File: config.mk
export PLATFORM = asap7
export DESIGN_NAME = control_fsm_flat
export DESIGN_NICKNAME = d
export VERILOG_FILES = /design/src/rtl/proc_pkg.sv /design/src/rtl/control_fsm_if.sv /design/src/rtl/control_fsm_wait_timer.sv /design/src/rtl/control_fsm.sv /design/src/flat_wrapper.sv
export SDC_FILE = /design/constraint.sdc
export NUM_CORES = 1
export LEC_CHECK = 0
export BUFFER_PORTS_ARGS = -buffer_cell BUFx2_ASAP7_75t_R
export CORE_ASPECT_RATIO = 0.8
export CORE_MARGIN = 1
export CORE_UTILIZATION = 56
export CORNER = WC
export CTS_BUF_LIST = BUFx16f_ASAP7_75t_R
export DETAILED_ROUTE_END_ITERATION = 12
export PLACE_DENSITY = 0.93
export SLEW_MARGIN = 20
export SYNTH_ARGS = -nofsm -noshare
export SYNTH_HDL_FRONTEND = slang
export SYNTH_SLANG_ARGS = --single-unit
export TNS_END_PERCENT = 30
File: constraint.sdc
# times in ps, capacitances in fF
create_clock -name clk -period 835 [get_ports clk]
set_clock_uncertainty 15 [all_clocks]
set_input_delay 41.75 -clock clk [delete_from_list [all_inputs] [get_ports clk]]
set_output_delay 41.75 -clock clk [all_outputs]
set_load 1 [all_outputs]
File: src/rtl/proc_pkg.sv
// Shared opcode constants, FSM state encoding and control-output bundle for the
// multicycle processor control path.
package proc_pkg;

  localparam logic [5:0] OP_ADD  = 6'h00;
  localparam logic [5:0] OP_SUB  = 6'h01;
  localparam logic [5:0] OP_ADDI = 6'h02;
  localparam logic [5:0] OP_LW   = 6'h10;
  localparam logic [5:0] OP_SW   = 6'h11;
  localparam logic [5:0] OP_BEQ  = 6'h20;
  localparam logic [5:0] OP_J    = 6'h21;
  localparam logic [5:0] OP_HALT = 6'h3F;

  localparam logic [1:0] PC_SRC_INC    = 2'd0;
  localparam logic [1:0] PC_SRC_BRANCH = 2'd1;
  localparam logic [1:0] PC_SRC_JUMP   = 2'd2;

  localparam logic [2:0] ALU_ADD = 3'd0;
  localparam logic [2:0] ALU_SUB = 3'd1;

  typedef enum logic [2:0] {
    ST_FETCH, ST_DECODE, ST_EXEC, ST_MEM, ST_WB, ST_HALT, ST_TRAP
  } state_t;

  // Outputs that depend only on the state and latched opcode.
  typedef struct packed {
    logic       imem_req;
    logic       dmem_req;
    logic       dmem_we;
    logic [2:0] alu_op;
    logic       alu_src_imm;
    logic       reg_we;
    logic       reg_dst_rt;
    logic       mem_to_reg;
    logic       halted;
    logic       trap;
  } ctrl_t;

  function automatic logic op_legal(input logic [5:0] op);
    case (op)
      OP_ADD, OP_SUB, OP_ADDI, OP_LW, OP_SW, OP_BEQ, OP_J, OP_HALT: return 1'b1;
      default: return 1'b0;
    endcase
  endfunction

  function automatic ctrl_t state_ctrl(input state_t st, input logic [5:0] op);
    ctrl_t c;
    c = '0;
    case (st)
      ST_FETCH: c.imem_req = 1'b1;
      ST_EXEC: begin
        c.alu_op      = ((op == OP_SUB) || (op == OP_BEQ)) ? ALU_SUB : ALU_ADD;
        c.alu_src_imm = (op == OP_ADDI) || (op == OP_LW) || (op == OP_SW);
      end
      ST_MEM: begin
        c.dmem_req = 1'b1;
        c.dmem_we  = (op == OP_SW);
      end
      ST_WB: begin
        c.reg_we     = 1'b1;
        c.reg_dst_rt = (op == OP_ADDI) || (op == OP_LW);
        c.mem_to_reg = (op == OP_LW);
      end
      ST_HALT: c.halted = 1'b1;
      ST_TRAP: c.trap   = 1'b1;
      default: ;
    endcase
    return c;
  endfunction

endpackage

File: src/rtl/control_fsm_if.sv
// Instruction- and data-memory handshakes: req is held until the matching ready
// is seen high in the same cycle; ready is ignored while req is low.
interface control_fsm_if;
  logic imem_req;
  logic imem_ready;
  logic dmem_req;
  logic dmem_we;
  logic dmem_ready;

  modport master (output imem_req, dmem_req, dmem_we, input imem_ready, dmem_ready);
  modport slave  (input imem_req, dmem_req, dmem_we, output imem_ready, dmem_ready);
endinterface

File: src/rtl/control_fsm_wait_timer.sv
// Counts consecutive un-ready cycles of a memory handshake; expired flags the
// last allowed wait cycle (a ready arriving in that cycle still wins).
module wait_timer #(
  parameter int unsigned TIMEOUT = 15
) (
  input  logic clk,
  input  logic rst_n,
  input  logic waiting,
  input  logic ready,
  output logic expired
);

  localparam logic [7:0] LAST = 8'(TIMEOUT - 1);

  logic [7:0] count;

  assign expired = waiting && !ready && (count == LAST);

  always_ff @(posedge clk) begin
    if (!rst_n)                count <= '0;
    else if (!waiting || ready) count <= '0;
    else                        count <= count + 8'd1;
  end

endmodule

File: src/rtl/control_fsm.sv
// Multicycle control FSM: fetch, decode, execute, memory and write-back
// sequencing with handshake timeouts and absorbing HALT/TRAP states.
module control_fsm
  import proc_pkg::*;
#(
  parameter int unsigned MEM_TIMEOUT = 15
) (
  input  logic                 clk,
  input  logic                 rst_n,
  input  logic [5:0]           op,
  input  logic                 zero,
  control_fsm_if.master        mem,
  output logic                 ir_we,
  output logic                 pc_we,
  output logic                 reg_we,
  output logic [1:0]           pc_src,
  output logic [2:0]           alu_op,
  output logic                 alu_src_imm,
  output logic                 reg_dst_rt,
  output logic                 mem_to_reg,
  output logic                 halted,
  output logic                 trap,
  output state_t               dbg_state
);

  state_t     state, state_nxt;
  logic [5:0] op_q, op_nxt;
  ctrl_t      ctrl;
  logic       fetching, accessing, wait_ready, timed_out;

  // Gate on the registered request so the idle cycle after reset cannot fetch.
  assign fetching   = (state == ST_FETCH) && ctrl.imem_req;
  assign accessing  = (state == ST_MEM) && ctrl.dmem_req;
  assign wait_ready = (state == ST_MEM) ? mem.dmem_ready : mem.imem_ready;

  wait_timer #(.TIMEOUT(MEM_TIMEOUT)) u_wait_timer (
    .clk     (clk),
    .rst_n   (rst_n),
    .waiting (fetching || accessing),
    .ready   (wait_ready),
    .expired (timed_out)
  );

  always_comb begin
    state_nxt = state;
    op_nxt    = op_q;
    case (state)
      ST_FETCH: begin
        if (fetching && mem.imem_ready) state_nxt = ST_DECODE;
        else if (timed_out)             state_nxt = ST_TRAP;
      end
      ST_DECODE: begin
        op_nxt = op;
        if (op == OP_HALT)     state_nxt = ST_HALT;
        else if (!op_legal(op)) state_nxt = ST_TRAP;
        else                    state_nxt = ST_EXEC;
      end
      ST_EXEC: begin
        case (op_q)
          OP_LW, OP_SW:  state_nxt = ST_MEM;
          OP_BEQ, OP_J:  state_nxt = ST_FETCH;
          default:       state_nxt = ST_WB;
        endcase
      end
      ST_MEM: begin
        if (accessing && mem.dmem_ready) state_nxt = (op_q == OP_SW) ? ST_FETCH : ST_WB;
        else if (timed_out)              state_nxt = ST_TRAP;
      end
      ST_WB:   state_nxt = ST_FETCH;
      default: state_nxt = state;
    endcase
  end

  always_ff @(posedge clk) begin
    if (!rst_n) begin
      state <= ST_FETCH;
      op_q  <= '0;
      ctrl  <= '0;
    end else begin
      state <= state_nxt;
      op_q  <= op_nxt;
      ctrl  <= state_ctrl(state_nxt, op_nxt);
    end
  end

  // These strobes react to ready/zero in the same cycle, so they stay combinational.
  always_comb begin
    ir_we  = fetching && mem.imem_ready;
    pc_we  = 1'b0;
    pc_src = PC_SRC_INC;
    case (state)
      ST_EXEC: begin
        if (op_q == OP_BEQ) begin
          pc_we  = 1'b1;
          pc_src = zero ? PC_SRC_BRANCH : PC_SRC_INC;
        end else if (op_q == OP_J) begin
          pc_we  = 1'b1;
          pc_src = PC_SRC_JUMP;
        end
      end
      ST_MEM:  pc_we = accessing && mem.dmem_ready && (op_q == OP_SW);
      ST_WB:   pc_we = 1'b1;
      default: ;
    endcase
  end

  assign mem.imem_req = ctrl.imem_req;
  assign mem.dmem_req = ctrl.dmem_req;
  assign mem.dmem_we  = ctrl.dmem_we;
  assign reg_we       = ctrl.reg_we;
  assign alu_op       = ctrl.alu_op;
  assign alu_src_imm  = ctrl.alu_src_imm;
  assign reg_dst_rt   = ctrl.reg_dst_rt;
  assign mem_to_reg   = ctrl.mem_to_reg;
  assign halted       = ctrl.halted;
  assign trap         = ctrl.trap;
  assign dbg_state    = state;

endmodule

File: src/flat_wrapper.sv
// flat-port wrapper written by rule: the top's interface ports become plain ports
module control_fsm_flat import proc_pkg::*;
#(
  parameter int unsigned MEM_TIMEOUT = 15
)
  (clk, rst_n, op, zero, ir_we, pc_we, reg_we, pc_src, alu_op, alu_src_imm, reg_dst_rt, mem_to_reg, halted, trap, dbg_state, mem_imem_req, mem_dmem_req, mem_dmem_we, mem_imem_ready, mem_dmem_ready);
  control_fsm_if mem_i ();
  input  logic clk;
  input  logic rst_n;
  input  logic [5:0] op;
  input  logic zero;
  output logic ir_we;
  output logic pc_we;
  output logic reg_we;
  output logic [1:0] pc_src;
  output logic [2:0] alu_op;
  output logic alu_src_imm;
  output logic reg_dst_rt;
  output logic mem_to_reg;
  output logic halted;
  output logic trap;
  output state_t dbg_state;
  output wire logic [$bits(mem_i.imem_req)-1:0] mem_imem_req;
  output wire logic [$bits(mem_i.dmem_req)-1:0] mem_dmem_req;
  output wire logic [$bits(mem_i.dmem_we)-1:0] mem_dmem_we;
  input wire logic [$bits(mem_i.imem_ready)-1:0] mem_imem_ready;
  input wire logic [$bits(mem_i.dmem_ready)-1:0] mem_dmem_ready;
  assign mem_imem_req = mem_i.imem_req;
  assign mem_dmem_req = mem_i.dmem_req;
  assign mem_dmem_we = mem_i.dmem_we;
  assign mem_i.imem_ready = mem_imem_ready;
  assign mem_i.dmem_ready = mem_dmem_ready;
  control_fsm #(.MEM_TIMEOUT(MEM_TIMEOUT)) u_core (.clk(clk), .rst_n(rst_n), .op(op), .zero(zero), .mem(mem_i), .ir_we(ir_we), .pc_we(pc_we), .reg_we(reg_we), .pc_src(pc_src), .alu_op(alu_op), .alu_src_imm(alu_src_imm), .reg_dst_rt(reg_dst_rt), .mem_to_reg(mem_to_reg), .halted(halted), .trap(trap), .dbg_state(dbg_state));
endmodule
==> metrics.txt <==
# TYPE chip_impl_metric gauge
chip_impl_info{name="run_status",value="finished clean"} 1
chip_impl_metric{name="num_antenna_cells",unit=""} 0
chip_impl_metric{name="max_cap_violations",unit=""} 0
chip_impl_metric{name="gp_routability_congestion",unit=""} 0.507
chip_impl_metric{name="min_period_over_period",unit="%"} 63.1
chip_impl_metric{name="finalHoldViolCount",unit=""} 0
chip_impl_metric{name="synth.top_cell.area_share",unit="%"} 34.6
chip_impl_metric{name="synth_seq_cells",unit=""} 27
chip_impl_metric{name="worst-endpoint-required",unit="ps"} 851
chip_impl_metric{name="cts_hold_buf",unit=""} 0
chip_impl_metric{name="totalWireLength",unit="um"} 411
chip_impl_metric{name="largest_register_ff_count",unit=""} 8
chip_impl_info{name="routed.top_layer",value="M5"} 1
chip_impl_info{name="mostFrequentLayoutCells",value="BUFx2_ASAP7_75t_R (27), DFFHQNx1_ASAP7_75t_R (27), INVx1_ASAP7_75t_R (20), AND2x2_ASAP7_75t_R (16), AND3x1_ASAP7_75t_R (16)"} 1
chip_impl_metric{name="share_of_the_synthesized_area_in_compound_gates_ao_oa_aoi_oai",unit="%"} 18.4
chip_impl_metric{name="slew_violations",unit=""} 0
chip_impl_metric{name="holdWs",unit="ps"} 25.8
chip_impl_metric{name="rows",unit=""} 20
chip_impl_metric{name="totalNegativeSetupSlack",unit="ps"} 0
chip_impl_metric{name="fp.dieH",unit="um"} 7.70
chip_impl_metric{name="cts.htree.levels",unit=""} 1
chip_impl_metric{name="design.final.nets",unit=""} 223
chip_impl_metric{name="avgRoutedWirePerCell",unit="um"} 1.64
chip_impl_metric{name="leakage",unit="nW"} 355
chip_impl_info{name="crit_slowest_cell",value="DFFHQNx1_ASAP7_75t_R"} 1
chip_impl_info{name="end_kind",value="flip-flop"} 1
chip_impl_metric{name="basic_gate_share_of_the_synthesized_area_counting_and_or_nand_and_nor_cells",unit="%"} 36.1
chip_impl_metric{name="finish.cell_count_without_fillers",unit=""} 251
chip_impl_metric{name="route.antenna.remaining_nets",unit=""} 0
chip_impl_metric{name="synthesis.area",unit="um^2"} 22.7
chip_impl_metric{name="clk_pin_slew_worst_paths",unit="ps"} 18
chip_impl_metric{name="first_global_vias",unit=""} 1513
chip_impl_info{name="tritoncts",value="built"} 1
chip_impl_metric{name="initial_core_util",unit="%"} 59.5
chip_impl_info{name="worst_setup_path_start_kind",value="flip-flop"} 1
chip_impl_info{name="largest-register",value="u_core.u_wait_timer.count"} 1
chip_impl_metric{name="synth.distinct_cells",unit=""} 32
chip_impl_metric{name="wl_m4",unit="um"} 59
chip_impl_metric{name="drt_pass1_iterations",unit=""} 3
chip_impl_info{name="timing.setup.critical_path_class",value="reg2reg"} 1
chip_impl_metric{name="placed_cells",unit=""} 247
chip_impl_info{name="ys_dominant_reg_cell",value="DFFHQNx1_ASAP7_75t_R"} 1
chip_impl_info{name="clockRootBuffer",value="BUFx16f_ASAP7_75t_R"} 1
chip_impl_info{name="critical-path-top-cell-by-count",value="AND5x1_ASAP7_75t_R"} 1
chip_impl_metric{name="worst-path-buf-inv",unit=""} 1
chip_impl_metric{name="post-cts-setup-buffers",unit=""} 0
chip_impl_metric{name="place_hpwl",unit="um"} 326
chip_impl_metric{name="ctsResizeCount",unit=""} 0
chip_impl_metric{name="synthCells",unit=""} 187
chip_impl_metric{name="io_buffers",unit=""} 27
chip_impl_metric{name="cts_sinks",unit=""} 27
chip_impl_metric{name="final_util",unit="%"} 68.6
chip_impl_metric{name="routedLengthm2",unit="um"} 167
chip_impl_metric{name="ioPinCount",unit=""} 30
chip_impl_metric{name="multiInputGateArea",unit="um^2"} 13.0
chip_impl_info{name="worstHoldPathType",value="in2reg"} 1
chip_impl_metric{name="post-route-drc-count",unit=""} 0
chip_impl_metric{name="synthToLayoutAreaGrowth",unit="%"} 15.3
chip_impl_metric{name="numCtsBuffers",unit=""} 3
chip_impl_info{name="main_combinational_cell_family_by_area_after_synthesis",value="simple AND/OR/NAND/NOR gates"} 1
chip_impl_metric{name="avgSynthCellArea",unit="um^2"} 0.122
chip_impl_metric{name="grt.total_usage",unit="%"} 7.45
chip_impl_info{name="timing.critical_path.cells",value="INVx2 -> OR3x1 -> AND5x1 -> NAND2x1 -> AND3x1 -> AND5x1"} 1
chip_impl_metric{name="setup-violations-final",unit=""} 0
chip_impl_metric{name="worst_ir_drop_vdd",unit="V"} 0.00151
chip_impl_metric{name="tightestPinTransition",unit="ps"} 161
chip_impl_metric{name="sequential_cell_area",unit="um^2"} 7.87
chip_impl_metric{name="power_density",unit="nW/um^2"} 3040
chip_impl_metric{name="fp.coreArea",unit="um^2"} 38.2
chip_impl_metric{name="die_w",unit="um"} 9.12
chip_impl_metric{name="largest_net_degree_at_the_start_of_global_routing",unit=""} 16
chip_impl_metric{name="clk_path_buf_depth",unit=""} 2
chip_impl_info{name="synth.largest_area_cell",value="DFFHQNx1_ASAP7_75t_R"} 1
chip_impl_metric{name="adder_cell_fraction_of_synth_area",unit="%"} 0
chip_impl_metric{name="layout_min_cycle_time",unit="ps"} 527
chip_impl_metric{name="clock_latency_reported_for_the_late_side_of_the_worst_skew_pair",unit="ps"} 53
chip_impl_metric{name="synth.yosys.seq_area_share",unit="%"} 34.6
chip_impl_metric{name="grt_first_pass_wirelength",unit="um"} 686
chip_impl_metric{name="synthesis.yosys.warnings",unit=""} 1
chip_impl_metric{name="filler_cell_count",unit=""} 195
chip_impl_metric{name="critPathArrivalTime",unit="ps"} 543
chip_impl_metric{name="gr-total-overflow",unit=""} 0
chip_impl_info{name="rsz0062_at_grt",value="false"} 1
chip_impl_metric{name="m3_wirelength",unit="um"} 177
chip_impl_metric{name="detailedRoute.firstIterationViolations",unit=""} 69
chip_impl_metric{name="vias",unit=""} 1693
chip_impl_metric{name="async_flop_share",unit="%"} 0
chip_impl_metric{name="path_max_fanout",unit=""} 14
chip_impl_metric{name="slowest_delay",unit="ps"} 142
chip_impl_metric{name="slew-limit-headroom",unit="%"} 49.8
chip_impl_metric{name="yosys.area_share.xor_xnor",unit="%"} 2.82
chip_impl_metric{name="detail_route.vias_per_cell",unit=""} 6.75
chip_impl_metric{name="achievable-frequency",unit="MHz"} 1900
chip_impl_info{name="main_area_contributors_after_synthesis",value="DFFHQNx1_ASAP7_75t_R (35%), AND2x2_ASAP7_75t_R (6.2%), AND3x1_ASAP7_75t_R (6.2%)"} 1
chip_impl_metric{name="power",unit="mW"} 0.0797
chip_impl_metric{name="drive_gt1_share",unit="%"} 33.6
chip_impl_metric{name="design.die.area",unit="um^2"} 70.2
chip_impl_info{name="critical-path-top-delay-family",value="simple AND/OR/NAND/NOR gates"} 1
## stage by stage
stage                     cell area [um^2]  setup WS, ps
final                                 26.2           308
after global routing                  26.2           292
after CTS                             26.2           315
after detailed placement              25.2           315
after global placement                25.2           325
after floorplan                       22.8           353
## area by class of cell
type / instances / share of cell area (%)
clock inverter: 1 / 0.222
multi-input combinational: 128 / 49.7
inverter: 23 / 4.06
sequential: 27 / 30.0
tie: 2 / 0.334
clock buffer: 3 / 3.67
tap: 40 / 4.45
timing repair buffer: 27 / 7.51
## worst reg2reg max path, stage delays in order (launching register included)
cell                  delay (ps)
DFFHQNx1_ASAP7_75t_R         142
INVx2_ASAP7_75t_R             58
OR3x1_ASAP7_75t_R             59
AND5x1_ASAP7_75t_R            51
NAND2x1_ASAP7_75t_R           37
AND3x1_ASAP7_75t_R            74
AND5x1_ASAP7_75t_R            71
## worst paths after layout
kind | slack (ps) | depth (start not counted) | end | from
max | 308 | 6 | u_core.alu_src_imm$_SDFF_PN0_ | u_core.dbg_state[2]$_SDFF_PN0_
min | 26 | 2 | u_core.op_q[1]$_SDFF_PN0_ | rst_n
max reg2reg | 308 | 6 | u_core.alu_src_imm$_SDFF_PN0_ | u_core.dbg_state[2]$_SDFF_PN0_
min reg2reg | 95 | 2 | u_core.u_wait_timer.count[6]$_SDFF_PP0_ | u_core.u_wait_timer.count[6]$_SDFF_PP0_
## synth_stat cells (2+ instances only)
cell	number
NAND2x1_ASAP7_75t_R	15
AOI211x1_ASAP7_75t_R	2
DFFHQNx1_ASAP7_75t_R	27
AND5x1_ASAP7_75t_R	6
OR2x2_ASAP7_75t_R	5
AO21x1_ASAP7_75t_R	12
XNOR2x2_ASAP7_75t_R	3
OR4x1_ASAP7_75t_R	3
AND3x1_ASAP7_75t_R	16
AOI21x1_ASAP7_75t_R	2
OR3x1_ASAP7_75t_R	7
OA21x2_ASAP7_75t_R	3
NOR2x1_ASAP7_75t_R	8
BUFx2_ASAP7_75t_R	5
OAI21x1_ASAP7_75t_R	6
AND4x1_ASAP7_75t_R	7
INVx2_ASAP7_75t_R	2
OA211x2_ASAP7_75t_R	7
AND2x2_ASAP7_75t_R	16
INVx1_ASAP7_75t_R	20
OR5x1_ASAP7_75t_R	4
## where the power goes
group / total, mW / internal, mW / switching, mW
registers: 0.0344 / 0.0323 / 0.00203
logic: 0.0151 / 0.00726 / 0.00760
clock network: 0.0302 / 0.0197 / 0.0105
## cells by family after synthesis
family                 count (synthesis)
other                                  1
flip-flops                            27
AND/OR/NAND/NOR                       88
XOR/XNOR                               4
buffers and inverters                 31
AO/OA/AOI/OAI                         36
## routing by layer
layer  global-route usage, %  vias up
M3                      13.0      131
M2                      18.2      852
M7                         0        -
M1                         -      698
M4                      3.77       12
M5                      1.50        0
M6                         0        0
(Power assumes the default switching activity.)
